**src/rtl/rv_pkg.sv**
```systemverilog
// Shared RV32I encoding constants and enumerations for the program loader.
package rv_pkg;

   localparam logic [6:0] OP_R      = 7'b0110011;
   localparam logic [6:0] OP_IMM    = 7'b0010011;
   localparam logic [6:0] OP_LOAD   = 7'b0000011;
   localparam logic [6:0] OP_STORE  = 7'b0100011;
   localparam logic [6:0] OP_BRANCH = 7'b1100011;
   localparam logic [6:0] OP_JAL    = 7'b1101111;

   // addi x0, x0, 0 -- written in place of any word that cannot be encoded
   localparam logic [31:0] NOP = 32'h0000_0013;

   // Encodings 6 and 7 are illegal and intentionally absent
   typedef enum logic [2:0] {
      K_R      = 3'd0,
      K_IALU   = 3'd1,
      K_LOAD   = 3'd2,
      K_STORE  = 3'd3,
      K_BRANCH = 3'd4,
      K_JAL    = 3'd5
   } kind_e;

   typedef enum logic [1:0] {
      S_IDLE,
      S_ACCEPT,
      S_WRITE,
      S_DONE
   } state_e;

endpackage

```
**src/rtl/rv_instr_encode.sv**
```systemverilog
// Combinational field-to-word encoder; flags illegal kinds and out-of-range immediates.
module rv_instr_encode
   import rv_pkg::*;
(
   input  logic               [2:0]  kind,
   input  logic               [4:0]  rd,
   input  logic               [4:0]  rs1,
   input  logic               [4:0]  rs2,
   input  logic               [2:0]  funct3,
   input  logic                      funct7b5,
   input  logic signed        [20:0] imm,
   output logic               [31:0] word,
   output logic                      bad
);

   function automatic logic in_range(input logic signed [20:0] v, input int lo, input int hi);
      return (int'(v) >= lo) && (int'(v) <= hi);
   endfunction

   function automatic logic is_even(input logic signed [20:0] v);
      return !v[0];
   endfunction

   logic [31:0] raw;

   always_comb begin
      raw = NOP;
      bad = 1'b0;
      case (kind)
         K_R: begin
            raw = {1'b0, funct7b5, 5'b0, rs2, rs1, funct3, rd, OP_R};
         end
         K_IALU: begin
            raw = {imm[11:0], rs1, funct3, rd, OP_IMM};
            bad = !in_range(imm, -2048, 2047);
         end
         K_LOAD: begin
            raw = {imm[11:0], rs1, funct3, rd, OP_LOAD};
            bad = !in_range(imm, -2048, 2047);
         end
         K_STORE: begin
            raw = {imm[11:5], rs2, rs1, funct3, imm[4:0], OP_STORE};
            bad = !in_range(imm, -2048, 2047);
         end
         K_BRANCH: begin
            raw = {imm[12], imm[10:5], rs2, rs1, funct3, imm[4:1], imm[11], OP_BRANCH};
            bad = !(in_range(imm, -4096, 4094) && is_even(imm));
         end
         K_JAL: begin
            // a 21-bit signed field already spans the whole JAL reach
            raw = {imm[20], imm[10:1], imm[11], imm[19:12], rd, OP_JAL};
            bad = !is_even(imm);
         end
         default: begin
            bad = 1'b1;
         end
      endcase
      word = bad ? NOP : raw;
   end

endmodule

```
**src/rtl/instr_encoder_loader.sv**
```systemverilog
// Streams encoded RV32I words into instruction memory, holding the core until the program is loaded.
module instr_encoder_loader
   import rv_pkg::*;
#(
   parameter int ADDR_W = 6,
   parameter int DEPTH  = 64
) (
   input  logic                clk,
   input  logic                reset,
   input  logic                start,
   input  logic                in_valid,
   output logic                in_ready,
   input  logic [2:0]          in_kind,
   input  logic [4:0]          in_rd,
   input  logic [4:0]          in_rs1,
   input  logic [4:0]          in_rs2,
   input  logic [2:0]          in_funct3,
   input  logic                in_funct7b5,
   input  logic [20:0]         in_imm,
   input  logic                in_last,
   output logic                imem_we,
   output logic [ADDR_W-1:0]   imem_addr,
   output logic [31:0]         imem_wdata,
   output logic                cpu_hold,
   output logic                busy,
   output logic                done,
   output logic                err,
   output logic [ADDR_W:0]     count
);

   localparam logic [ADDR_W:0] LAST_CNT = (ADDR_W+1)'(DEPTH - 1);

   state_e              state_q, state_n;
   logic [ADDR_W-1:0]   addr_q, addr_n;
   logic [ADDR_W:0]     count_q, count_n;
   logic                err_q, err_n;
   logic [31:0]         word_p1, word_n;
   logic                last_p1, last_n;

   logic signed [20:0]  imm_s;
   logic [31:0]         enc_word;
   logic                enc_bad;

   assign imm_s = $signed(in_imm);

   rv_instr_encode u_encode (
      .kind     (in_kind),
      .rd       (in_rd),
      .rs1      (in_rs1),
      .rs2      (in_rs2),
      .funct3   (in_funct3),
      .funct7b5 (in_funct7b5),
      .imm      (imm_s),
      .word     (enc_word),
      .bad      (enc_bad)
   );

   always_ff @(posedge clk or posedge reset) begin
      if (reset) begin
         state_q <= S_IDLE;
         addr_q  <= '0;
         count_q <= '0;
         err_q   <= 1'b0;
         word_p1 <= '0;
         last_p1 <= 1'b0;
      end else begin
         state_q <= state_n;
         addr_q  <= addr_n;
         count_q <= count_n;
         err_q   <= err_n;
         word_p1 <= word_n;
         last_p1 <= last_n;
      end
   end

   always_comb begin
      state_n  = state_q;
      addr_n   = addr_q;
      count_n  = count_q;
      err_n    = err_q;
      word_n   = word_p1;
      last_n   = last_p1;
      in_ready = 1'b0;
      imem_we  = 1'b0;
      busy     = 1'b0;
      done     = 1'b0;
      cpu_hold = 1'b1;
      case (state_q)
         S_IDLE: begin
            if (start) begin
               state_n = S_ACCEPT;
               addr_n  = '0;
               count_n = '0;
               err_n   = 1'b0;
            end
         end
         // Stage p0 -> p1: encode the accepted beat into the write register
         S_ACCEPT: begin
            in_ready = 1'b1;
            busy     = 1'b1;
            if (in_valid) begin
               word_n  = enc_word;
               last_n  = in_last;
               err_n   = err_q | enc_bad;
               state_n = S_WRITE;
            end
         end
         S_WRITE: begin
            imem_we = 1'b1;
            busy    = 1'b1;
            addr_n  = addr_q + 1'b1;
            count_n = count_q + 1'b1;
            if (last_p1) begin
               state_n = S_DONE;
            end else if (count_q == LAST_CNT) begin
               // memory full without a final beat: stop and flag the truncation
               state_n = S_DONE;
               err_n   = 1'b1;
            end else begin
               state_n = S_ACCEPT;
            end
         end
         S_DONE: begin
            done     = 1'b1;
            cpu_hold = 1'b0;
            if (start) begin
               state_n = S_ACCEPT;
               addr_n  = '0;
               count_n = '0;
               err_n   = 1'b0;
            end
         end
         default: begin
            state_n = S_IDLE;
         end
      endcase
   end

   assign imem_addr  = addr_q;
   assign imem_wdata = word_p1;
   assign err        = err_q;
   assign count      = count_q;

endmodule

```
**config.mk**
```make
export PLATFORM = ihp-sg13g2
export DESIGN_NAME = instr_encoder_loader
export DESIGN_NICKNAME = d
export VERILOG_FILES = /design/src/rtl/rv_pkg.sv /design/src/rtl/rv_instr_encode.sv /design/src/rtl/instr_encoder_loader.sv
export SDC_FILE = /design/constraint.sdc
export NUM_CORES = 1
export LEC_CHECK = 0
export BUFFER_PORTS_ARGS = -buffer_cell sg13g2_buf_2
export CORE_MARGIN = 20
export CORE_UTILIZATION = 45
export DETAILED_ROUTE_END_ITERATION = 12
export PLACE_DENSITY_LB_ADDON = 0.08
export SYNTH_ARGS = -nofsm -noshare
export SYNTH_HDL_FRONTEND = slang
export SYNTH_HIERARCHICAL = 1
export SYNTH_SLANG_ARGS = --single-unit
```
**constraint.sdc**
```tcl
create_clock -name clk -period 2.1 [get_ports clk]
set_input_delay 0.105 -clock clk [delete_from_list [all_inputs] [get_ports clk]]
set_output_delay 0.105 -clock clk [all_outputs]
set_load 0.01 [all_outputs]
```
======== Word-level counts from Yosys, hierarchy flattened ========
Cells that the tools add are included.
cells by class
  add/subtract/negate cells ............... 2
  $mul .................................... 0
  div/mod/pow operators ................... 0
  magnitude comparators ................... 4
  equal/unequal tests ..................... 13
  shifts and indexed selects .............. 0
  multiplexer cells ....................... 22
  bitwise gates (word level) .............. 1
  reductions and logical operators ........ 16
operator list
  cell                                                                                    number
  32-bit one-hot mux with 6 select lines                                                  1
  32-bit 2-to-1 mux                                                                       1
  21-bit by 12-bit greater-or-equal comparator with 1-bit output (second input constant)  1
  21-bit by 13-bit greater-or-equal comparator with 1-bit output (second input constant)  1
  21-bit by 12-bit <= comparator with 1-bit output (second input constant)                1
  21-bit by 13-bit <= comparator with 1-bit output (second input constant)                1
  7-bit one-hot mux with 2 select lines                                                   1
  6-bit one-hot mux with 2 select lines                                                   1
  1-bit 2-to-1 mux                                                                        9
  2-bit 2-to-1 mux                                                                        4
  7-bit by 1-bit adder with 7-bit output (second input constant)                          1
  7-bit by 6-bit equality test with 1-bit output (second input constant)                  1
  7-bit 2-to-1 mux                                                                        1
  6-bit by 1-bit adder with 6-bit output (second input constant)                          1
  3-bit by 2-bit equality test with 1-bit output (second input constant)                  2
  3-bit equality test (second input constant)                                             2
  6-bit 2-to-1 mux                                                                        1
  2-bit != test (second input constant)                                                   3
  2-bit one-hot mux with 3 select lines                                                   1
  2-bit AND reduction                                                                     3
  2-bit equality test (second input constant)                                             2
  1-bit one-hot mux with 4 select lines                                                   1
  4-bit AND reduction                                                                     1
  2-bit OR reduction                                                                      2
  other kinds (11)                                                                        15
storage, ports and cells
  flip-flop bits (word level) ............. 49
  latch bits .............................. 0
  memory bits (writable) .................. 0
  bits in read-only memories .............. 0
  input port bits ......................... 48
  output and inout bits ................... 51
  word-level logic and storage cells ...... 64
  memories kept ........................... 0

======== Longest topological paths before layout ========
Gate-level depths: netlist (run 1).
  depth after elaboration ................. 8
  depth in mapped cells ................... 7
  mapped depth without buffers ............ 7

======== Modules after synthesis ========
The synthesis (run 1) kept the hierarchy.
modules (own cells, without submodules)
  module                times used  cells an instance  area an instance (µm²)  seq. area each (µm²)
  instr_encoder_loader  1           166                3808.4                  2400.5
  rv_instr_encode       1           156                1603.1                  0.0

======== Worst setup path after synthesis (run 1) ========
No wires, ideal clock.
  path kind ............................... input port to flip-flop
  from .................................... input port in_imm[20]
  to ...................................... register err_q (netlist: err)
  setup time .............................. 122 ps
  arrival time ............................ 1023 ps
  required time ........................... 1978 ps
  setup slack ............................. 955 ps
  stages .................................. 7
  buffers on the path ..................... 0
  path through ............................ nand4_1 nor4_2 nor4_2 or3_2 a21o_1 a22oi_1 o21ai_1
on the way
  cells in the longest elaborated chain, start to end .. 8
  elaborated cells on any way between the ends .. 13
  those cells by class .................... order compare (4); mux (3); bitwise (1); reduce/logical (5)
ends and longest elaborated chain
  what                                                                                                                                RTL line                     text
  start, declared                                                                                                                     instr_encoder_loader.sv:19   input logic [20:0] in_imm,
  21-bit by 13-bit greater-or-equal comparator with 1-bit output or 21-bit by 13-bit <= comparator with 1-bit output (tied branches)  rv_instr_encode.sv:17        return (int'(v) >= lo) && (int'(v) <= hi);
  1-bit logical AND                                                                                                                   rv_instr_encode.sv:17
  1-bit logical AND                                                                                                                   rv_instr_encode.sv:47        bad = !(in_range(imm, -4096, 4094) && is_even(imm));
  1-bit zero test                                                                                                                     rv_instr_encode.sv:47
  1-bit one-hot mux with 4 select lines (*)                                                                                           rv_instr_encode.sv:29        case (kind)
  via enc_bad                                                                                                                         instr_encoder_loader.sv:42   logic enc_bad;
  1-bit bitwise OR (*)                                                                                                                instr_encoder_loader.sv:104  err_n = err_q | enc_bad;
  1-bit 2-to-1 mux (*)                                                                                                                instr_encoder_loader.sv:101  if (in_valid) begin
  1-bit one-hot mux with 3 select lines (*)                                                                                           instr_encoder_loader.sv:88   case (state_q)
  end signal, assigned                                                                                                                instr_encoder_loader.sv:70   err_q <= err_n;
  end, declared                                                                                                                       instr_encoder_loader.sv:36   logic err_q, err_n;
Mark *: on every way through the listed nets, which the timed path passes. The rest lies on a longest branch. The select of a mux whose other input is x is not followed.
A chain may end at the register's enable or synchronous reset.

======== Final worst setup path (run 1) ========
  from .................................... input port in_kind[0]
  to ...................................... register word_p1[26] (netlist: imem_wdata[26])
on the way
  cells in the longest elaborated chain, start to end .. 4
  elaborated cells on any way between the ends .. 10
  those cells by class .................... eq/ne (5); mux (3); reduce/logical (2)
ends and longest elaborated chain
  what                                                                                                              RTL line                    text
  start, declared                                                                                                   instr_encoder_loader.sv:13  input logic [2:0] in_kind,
  3-bit by 1-bit equality test with 1-bit output or 3-bit by 2-bit equality test with 1-bit output (tied branches)  rv_instr_encode.sv:29
  3-bit OR reduction (no line)                                                                                      -
  1-bit one-hot mux with 4 select lines                                                                             rv_instr_encode.sv:29
  32-bit 2-to-1 mux (*)                                                                                             rv_instr_encode.sv:58       word = bad ? NOP : raw;
  via enc_word[26]                                                                                                  instr_encoder_loader.sv:41  logic [31:0] enc_word;
  end signal, assigned                                                                                              instr_encoder_loader.sv:71  word_p1 <= word_n;
  end, declared                                                                                                     instr_encoder_loader.sv:37  logic [31:0] word_p1, word_n;
Mark *: on every way through the listed nets, which the timed path passes. The rest lies on a longest branch.

==> flow_metrics.env, run 1 <==
export IMPL_outcome="finished, final reports clean"
export IMPL_rr_worst_depth=6
export IMPL_switching_share=0.250
export IMPL_p_comb_frac=0.295
export IMPL_diodes=0
export IMPL_hold_path_class="primary input to flop"
export IMPL_drc=0
export IMPL_synthFlopType="dfrbpq_1"
export IMPL_ys_seq_area_frac=0.444
export IMPL_clk_path_buf_depth=2
export IMPL_clk_pin_slew_worst_paths_ns=0.05
export IMPL_maxCapViolations=0
export IMPL_r2r_end="imem_wdata[23]"
export IMPL_grt_pass1_wl_um=18700
export IMPL_synth_area_top_cells="dfrbpq_1, mux2_1, o21ai_1"
export IMPL_nWellTaps=0
export IMPL_holdPathEnd="last_p1"
export IMPL_switchingPower_mw=0.787
export IMPL_syn_inst=322
export IMPL_cts_tree="built"
export IMPL_clock_sinks=49
export IMPL_fin_util=0.559
export IMPL_postCtsSetupRepairBufs=0
export IMPL_numCtsBuffers=9
export IMPL_antenna_found_initial=0
export IMPL_grt_pass1_vias=2794
export IMPL_yosysTopAreaCellShare=0.444
export IMPL_wire_per_inst_um=26.4
export IMPL_dieArea_um2=22400
export IMPL_drv_fanout=0
export IMPL_fin_nets=493
export IMPL_drive_gt1_frac=0.287
export IMPL_fin_ws_ns=0.844
export IMPL_die_width_um=150
export IMPL_final_common_cell="buf_2"
export IMPL_slew_viol_final=0
export IMPL_ios=99
export IMPL_setup_viol=0
export IMPL_stdcell_count=450
export IMPL_slew_headroom=0.883
export IMPL_hold_viol=0
export IMPL_vias=2675
export IMPL_core_area_um2=11600
export IMPL_synth_seq_cells=49
export IMPL_internal_power_mw=2.37
export IMPL_synth_area_leader_cell="dfrbpq_1"
export IMPL_initial_core_util=0.467
export IMPL_cp_arrival_ns=1.37
export IMPL_routed_via_density=5.94
export IMPL_final_cell_mix="buf_2, dfrbpq_1, o21ai_1, buf_1, mux2_1"
export IMPL_p_clk_frac=0.121
export IMPL_tightest_slew_ns=0.292
export IMPL_p_seq_frac=0.584
export IMPL_portBuffers=98
export IMPL_dp_slack_ns=0.604
export IMPL_yosys_warnings=4
export IMPL_r2r_start="state_q[1]"
export IMPL_track_usage=0.0753
export IMPL_fill_cells=695
export IMPL_worstHoldPathCells=2
export IMPL_cp_end_kind="flop"
export IMPL_power_density_nw_per_um2=487
export IMPL_ctsHoldBuffers=0
export IMPL_regArea_um2=2400
export IMPL_synth_avg_cell_area_um2=16.8
export IMPL_area_growth_pct=19.6
export IMPL_cts_resized=0
export IMPL_root_buffer="buf_4"
export IMPL_clk_latency_ns=0.23
export IMPL_worstPathMaxFanout=8
export IMPL_start_kind="primary input"
export IMPL_drtPass1Iterations=4
export IMPL_gp_congestion=0.489
export IMPL_first_iter_violations=183
export IMPL_fin_crit_sh=0.598
export IMPL_path_class="primary input to flop"
export IMPL_totalWireLength_um=11900
export IMPL_peakVddDrop_v=0.00536
export IMPL_multiInputGateArea_um2=2630
export IMPL_worstPathRequired_ns=2.22
export IMPL_worstHoldStart="in_last"
export IMPL_r2r_slack_ns=0.86
export IMPL_period_needed_ns=1.26
export IMPL_grt_max_degree=9
export IMPL_grt_overflow_total=0
export IMPL_clock_skew_ns=0.00409
export IMPL_synth_cell_types=33
export IMPL_num_rows=28
export IMPL_dp_hpwl_um=9750
export IMPL_fmax_ghz=0.796
export IMPL_p_leak_nw=344
export IMPL_fp_dieH_um=150
export IMPL_netlist_area_um2=5410
export IMPL_h_tree_depth=3
export IMPL_post_place_cells=434
export IMPL_rsz0062_at_grt="no"
export IMPL_fin_tns_setup_ns=0
export IMPL_antenna_left=0
-- metrics by stage --
stage | instance area, um^2 | power, mW | hold WS (ns)
5_1_grt | 6480 | 3.32 | 0.0397
3_3_place_gp | 6310 | 2.81 | 0.299
3_5_place_dp | 6310 | 2.82 | 0.300
2_1_floorplan | 5420 | 2.42 | 0.236
6_report | 6480 | 3.15 | 0.0635
4_1_cts | 6480 | 3.19 | 0.0531
-- power groups by stage --
| stage | clock network (mW) | logic, mW | registers, mW |
|---|---|---|---|
| final | 0.381 | 0.930 | 1.84 |
| after global routing | 0.427 | 1.02 | 1.88 |
| after CTS | 0.391 | 0.952 | 1.85 |
| after detailed placement | 0 | 0.951 | 1.87 |
| after global placement | 0 | 0.941 | 1.87 |
| after floorplan | 0 | 0.534 | 1.89 |
-- cell usage after synthesis, types with 6 or more instances --
master,number
nor3_1,18
nand2b_1,6
nor4_2,10
buf_2,8
nor2_1,11
dfrbpq_1,49
mux2_1,35
nor4_1,7
inv_1,19
o21ai_1,40
nand3_1,13
a22oi_1,23
buf_1,10
a21oi_1,7
nand2_1,30
-- metal layers --
metal | up-vias | wire length [um] | track usage
Metal5 | - | 0 | 0
Metal4 | 0 | 184 | 0
Metal3 | 36 | 5140 | 0.115
Metal2 | 1193 | 6540 | 0.196
Metal1 | 1446 | - | -
-- worst max path at each step --
stage | from | endpoint | slack [ns] | depth (start not counted)
detailed placement | in_kind[0] | imem_wdata[29] | 0.60 | 8
finish | in_kind[0] | imem_wdata[26] | 0.84 | 8
CTS | state_q[0] | imem_we | 0.82 | 4
global placement | in_kind[0] | imem_wdata[26] | 0.65 | 8
global route | state_q[1] | imem_we | 0.73 | 4
floorplan | reset | count[0] | 0.93 | 1
-- flip-flops by register name, summed over array words and instances (netlist names) --
| signal | count |
|---|---|
| imem_wdata | 32 |
| last_p1 | 1 |
| state_q | 2 |
| imem_addr | 6 |
| count | 7 |
| err | 1 |
-- layout make-up --
cell class              instances  area share
inverters                      20      0.0177
tie cells                       2     0.00224
clock buffers                   9      0.0202
clock inverters                 7     0.00588
repair buffers                134       0.178
multi-input cells             229       0.406
flip-flops and latches         49       0.371
-- worst max-delay path, stage by stage --
cell and delay, ns:
buf_2 0.07, buf_1 0.12, nand2b_2 0.20, nor4_2 0.26, buf_1 0.21, buf_1 0.20, nor3_1 0.09, mux2_1 0.11
-- logic make-up after synthesis --
family | synth area share
multiplexers | 0.136
AND/OR/NAND/NOR | 0.212
other | 0.00134
XOR/XNOR | 0.00536
AO/OA/AOI/OAI | 0.132
buffers and inverters | 0.0697
flip-flops | 0.444
No activity file was read; power rests on OpenSTA's default activity.
==> inputs of run 2 (changes only) <==
--- a/config.mk
+++ b/config.mk
@@ -5,6 +5,7 @@
 export SDC_FILE = /design/constraint.sdc
 export NUM_CORES = 1
 export LEC_CHECK = 0
+export ABC_AREA = 1
 export BUFFER_PORTS_ARGS = -buffer_cell sg13g2_buf_2
 export CORE_MARGIN = 20
 export CORE_UTILIZATION = 45
==> constraint.sdc (replaced) <==
create_clock -name clk -period 1.3 [get_ports clk]
set_input_delay 0.065 -clock clk [delete_from_list [all_inputs] [get_ports clk]]
set_output_delay 0.065 -clock clk [all_outputs]
set_load 0.01 [all_outputs]
==> flow_metrics.env, run 2 <==
export IMPL_wire_per_inst_um=24.0
export IMPL_clk_latency_ns=0.23
export IMPL_fin_util=0.570
export IMPL_cts_tree="built"
export IMPL_grt_max_degree=9
export IMPL_area_growth_pct=22.7
export IMPL_fp_dieH_um=145
export IMPL_drc=0
export IMPL_period_needed_ns=1.06
export IMPL_synth_common_cells="dfrbpq_1, nand2_1, mux2_1, inv_1, nand3_1"
export IMPL_wl_metal4_um=61
export IMPL_p_comb_frac=0.311
export IMPL_switchingPower_mw=1.39
export IMPL_die_width_um=145
export IMPL_slew_viol_final=0
export IMPL_power_density_nw_per_um2=872
export IMPL_cp_arrival_ns=1.17
export IMPL_start_kind="flop"
export IMPL_cts_resized=0
export IMPL_dp_slack_ns=0.0357
export IMPL_synth_seq_cells=49
export IMPL_routed_via_density=5.29
export IMPL_final_cell_mix="buf_2, dfrbpq_1, nand2_1, mux2_1, inv_1"
export IMPL_hold_path_class="primary input to flop"
export IMPL_metal3WireLength_um=4560
export IMPL_p_clk_frac=0.116
export IMPL_track_usage=0.0691
export IMPL_highest_layer="Metal4"
export IMPL_r2r_slack_ns=0.24
export IMPL_largest_reg_flops=32
export IMPL_vias=2284
export IMPL_num_rows=27
export IMPL_antenna_found_initial=0
export IMPL_setup_viol=0
export IMPL_netlist_area_um2=4960
export IMPL_grt_pass1_wl_um=16400
export IMPL_worstPathRequired_ns=1.41
export IMPL_ios=99
export IMPL_fin_tns_setup_ns=0
export IMPL_fin_ws_ns=0.239
export IMPL_grt_overflow_total=0
export IMPL_dp_hpwl_um=8630
export IMPL_switching_share=0.263
export IMPL_final_common_cell="buf_2"
export IMPL_cp_end_kind="flop"
export IMPL_stdcell_count=432
export IMPL_peakVddDrop_v=0.00698
export IMPL_diodes=0
export IMPL_root_buffer="buf_4"
export IMPL_fin_crit_sh=0.816
export IMPL_totalWireLength_um=10400
export IMPL_synth_cell_types=29
export IMPL_maxCapViolations=0
export IMPL_p_seq_frac=0.573
export IMPL_yosysTopAreaCellShare=0.484
export IMPL_drtPass1Iterations=4
export IMPL_nWellTaps=0
export IMPL_rsz0062_at_grt="no"
export IMPL_synthFlopType="dfrbpq_1"
export IMPL_drive_gt1_frac=0.347
export IMPL_yosys_warnings=4
export IMPL_synth_avg_cell_area_um2=16.5
export IMPL_fin_nets=475
export IMPL_first_iter_violations=114
export IMPL_ys_seq_area_frac=0.484
export IMPL_synth_area_leader_cell="dfrbpq_1"
export IMPL_worstPathMaxFanout=7
export IMPL_hold_viol=0
export IMPL_wl_metal2_um=5770
export IMPL_h_tree_depth=3
export IMPL_path_class="flop to flop"
export IMPL_drv_fanout=0
export IMPL_numCtsBuffers=9
export IMPL_initial_core_util=0.464
export IMPL_clk_pin_slew_worst_paths_ns=0.05
export IMPL_grt_pass1_vias=2551
export IMPL_outcome="finished, final reports clean"
export IMPL_p_leak_nw=312
export IMPL_dieArea_um2=21000
export IMPL_core_area_um2=10700
export IMPL_post_place_cells=414
export IMPL_slew_headroom=0.884
export IMPL_clock_skew_ns=0.00440
export IMPL_clock_sinks=49
export IMPL_internal_power_mw=3.91
export IMPL_synth_area_top_cells="dfrbpq_1, mux2_1, nand2_1"
export IMPL_gp_congestion=0.529
export IMPL_antenna_left=0
export IMPL_portBuffers=98
export IMPL_fmax_ghz=0.942
export IMPL_clk_path_buf_depth=2
export IMPL_tightest_slew_ns=0.291
export IMPL_synth_most_common_cell="dfrbpq_1"
export IMPL_syn_inst=301
==> run 2: logic make-up after synthesis <==
| group | count (synthesis) | share of synthesized area |
|---|---|---|
| flops | 49 | 0.484 |
| mux | 32 | 0.117 |
| simple gates | 135 | 0.243 |
| buf+inv | 45 | 0.0764 |
| other cells | 1 | 0.00146 |
| compound gates | 39 | 0.0782 |
==> run 2: layout make-up <==
class | count | area [um^2]
inverters | 32 | 201
fillers | 629 | 4590
repair buffers | 127 | 1130
tie cells | 2 | 14.5
clock inverters | 7 | 38.1
multi-input cells | 206 | 2170
flip-flops and latches | 49 | 2400
clock buffers | 9 | 131
==> run 2: through the flow <==
stage | instance area, um^2 | hold slack, ns | power, mW
detailed placement | 5880 | 0.223 | 4.77
CTS | 6070 | 0.00779 | 5.38
global route | 6090 | 0.0692 | 5.63
floorplan | 4970 | 0.146 | 4.03
finish | 6090 | 0.0880 | 5.31
global placement | 5880 | 0.221 | 4.75
==> run 2: worst paths after layout <==
path,start,endpoint,depth (start not counted)
max,state_q[0],imem_wdata[6],5
max reg2reg,state_q[0],imem_wdata[6],5
max in group asynchronous,reset,state_q[1],3
min in group asynchronous,reset,imem_addr[1],2
min reg2reg,imem_addr[5],imem_addr[5],1
min,in_imm[8],imem_wdata[28],4
==> run 2: timing repair <==
action                                 CTS  global route
setup buffers                            0             0
endpoints found under the hold margin    1             1
hold buffers                             1             1
==> run 2: per-layer routing <==
metal,track usage,vias to the layer above
Metal1,-,1288
Metal2,0.174,976
Metal3,0.110,20
Metal4,0,0
Metal5,0,-
==> run 2: critical path, stage by stage (launching register included) <==
cell	delay, ns
dfrbpq_1	0.22
inv_2	0.05
nor2_2	0.09
nand2_1	0.20
buf_1	0.22
mux2_1	0.17
==> run 2: power groups by stage <==
stage          clock (mW)  combinational (mW)  sequential (mW)
2_1_floorplan           0               0.897             3.13
3_3_place_gp            0                1.67             3.08
3_5_place_dp            0                1.69             3.08
4_1_cts             0.636                1.69             3.05
5_1_grt             0.698                1.83             3.10
6_report            0.617                1.65             3.04
==> inputs of run 3 (changes only) <==
==> constraint.sdc (replaced) <==
create_clock -name clk -period 0.85 [get_ports clk]
set_input_delay 0.0425 -clock clk [delete_from_list [all_inputs] [get_ports clk]]
set_output_delay 0.0425 -clock clk [all_outputs]
set_load 0.01 [all_outputs]
==> flow_metrics.env, run 3 (synthesized netlist as in run 2, its figures left out) <==
export IMPL_outcome="finished, violations left"
export IMPL_violations="setup timing"
export IMPL_power_density_nw_per_um2=1260
export IMPL_worstPathMaxFanout=8
export IMPL_nWellTaps=0
export IMPL_cts_tree="built"
export IMPL_diodes=0
export IMPL_fill_cells=517
export IMPL_metal3WireLength_um=4800
export IMPL_r2r_end="imem_wdata[30]"
export IMPL_multiInputGateArea_um2=2290
export IMPL_initial_core_util=0.464
export IMPL_gp_congestion=0.531
export IMPL_fmax_ghz=1.07
export IMPL_regArea_um2=2410
export IMPL_wire_per_inst_um=22.9
export IMPL_p_seq_frac=0.502
export IMPL_path_class="flop to flop"
export IMPL_post_place_cells=467
export IMPL_first_iter_violations=135
export IMPL_fin_nets=545
export IMPL_fin_util=0.683
export IMPL_slew_headroom=0.903
export IMPL_p_comb_frac=0.397
export IMPL_area_growth_pct=47.1
export IMPL_critPathLaunch="state_q[0]"
export IMPL_track_usage=0.0726
export IMPL_h_tree_depth=3
export IMPL_portBuffers=98
export IMPL_drtPass1Iterations=4
export IMPL_hold_viol=0
export IMPL_stdcell_count=502
export IMPL_fin_crit_sh=1.10
export IMPL_switching_share=0.263
export IMPL_clk_latency_ns=0.23
export IMPL_hold_path_class="primary input to flop"
export IMPL_grt_overflow_total=0
export IMPL_dieArea_um2=21000
export IMPL_fin_ws_ns=-0.0869
export IMPL_clk_pin_slew_worst_paths_ns=0.05
export IMPL_p_leak_nw=271
export IMPL_totalWireLength_um=11500
export IMPL_fp_dieH_um=145
export IMPL_grt_pass1_wl_um=17200
export IMPL_antenna_found_initial=0
export IMPL_worstPathRequired_ns=0.97
export IMPL_clock_skew_ns=0.00540
export IMPL_start_kind="flop"
export IMPL_routed_via_density=5.27
export IMPL_vias=2645
export IMPL_final_cell_mix="buf_2, buf_1, dfrbpq_1, nand2_1, mux2_1"
export IMPL_crit_end="imem_wdata[30]"
export IMPL_r2r_slack_ns=-0.09
export IMPL_largest_reg_flops=32
export IMPL_setup_viol=50
export IMPL_peakVddDrop_v=0.0125
export IMPL_period_needed_ns=0.937
export IMPL_grt_max_degree=9
export IMPL_core_area_um2=10700
export IMPL_final_common_cell="buf_2"
export IMPL_drv_fanout=0
export IMPL_p_clk_frac=0.101
export IMPL_switchingPower_mw=2.42
export IMPL_numCtsBuffers=9
export IMPL_internal_power_mw=6.79
export IMPL_antenna_left=0
export IMPL_num_rows=27
export IMPL_slew_viol_final=0
export IMPL_maxCapViolations=0
export IMPL_dp_hpwl_um=9020
export IMPL_cp_end_kind="flop"
export IMPL_ios=99
export IMPL_drc=0
export IMPL_drive_gt1_frac=0.416
export IMPL_rr_worst_depth=7
export IMPL_wl_metal2_um=6470
export IMPL_root_buffer="buf_4"
export IMPL_clock_sinks=49
export IMPL_wl_metal4_um=247
export IMPL_die_width_um=145
export IMPL_tightest_slew_ns=0.244
export IMPL_clk_path_buf_depth=2
export IMPL_r2r_start="state_q[0]"
export IMPL_grt_pass1_vias=2615
export IMPL_rsz0062_at_grt="yes"
export IMPL_cp_arrival_ns=1.05
## run 3: timing repair
| item | in CTS | in global routing |
|---|---|---|
| pin swaps | 6 | 14 |
| hold buffers | 2 | 0 |
| resized for setup | 24 | 26 |
| endpoints found under the setup margin | 50 | 52 |
| hold endpoints to repair | 2 | 0 |
| setup buffers | 5 | 14 |
## run 3: layout make-up
type                       count  share of cell area
tie                            2             0.00199
clock inverter                 7             0.00522
inverter                      32              0.0281
sequential                    49               0.330
multi-input combinational    206               0.314
clock buffer                   9              0.0179
timing repair buffer         197               0.303
## run 3: per-stage QoR
stage | TNS (ns) | power, mW | worst slack (ns) | area (um^2) | hold slack [ns]
after floorplan | -3.11 | 6.22 | -0.157 | 5020 | 0.124
after global placement | -8.70 | 7.65 | -0.346 | 6440 | 0.211
after detailed placement | -9.71 | 7.71 | -0.378 | 6440 | 0.220
after CTS | -1.29 | 8.84 | -0.0576 | 6930 | 0.0519
after global routing | -5.44 | 9.71 | -0.144 | 7300 | 0.0474
final | -3.15 | 9.22 | -0.0869 | 7300 | 0.0641
## run 3: layer usage
metal,vias up,global-route usage,part of all wire
Metal1,1429,-,-
Metal2,1165,0.193,0.56
Metal3,49,0.108,0.42
Metal4,2,0,0.021
Metal5,-,0,0.00026
## run 3: how the worst min path moves through the flow
stage	end	slack [ns]	cells after the start	start
final	imem_wdata[26]	0.06	4	in_imm[6]
after global routing	imem_wdata[26]	0.05	4	in_imm[6]
after CTS	imem_wdata[26]	0.05	4	in_imm[6]
after detailed placement	imem_addr[3]	0.22	2	start
after global placement	imem_addr[3]	0.21	2	start
after floorplan	imem_addr[3]	0.12	1	start
## run 3: power groups by stage
stage / clock network, mW / registers, mW / logic, mW
4_1_cts: 0.966 / 4.64 / 3.23
5_1_grt: 1.03 / 4.72 / 3.96
3_5_place_dp: 0 / 4.67 / 3.04
6_report: 0.930 / 4.63 / 3.66
3_3_place_gp: 0 / 4.68 / 2.98
2_1_floorplan: 0 / 4.80 / 1.42
## run 3: critical path, cell delays in order (launching register included)
cell,delay (ns)
dfrbpq_2,0.21
inv_2,0.04
nor2_2,0.08
buf_2,0.10
nand2_2,0.06
buf_8,0.11
buf_16,0.09
mux2_1,0.13
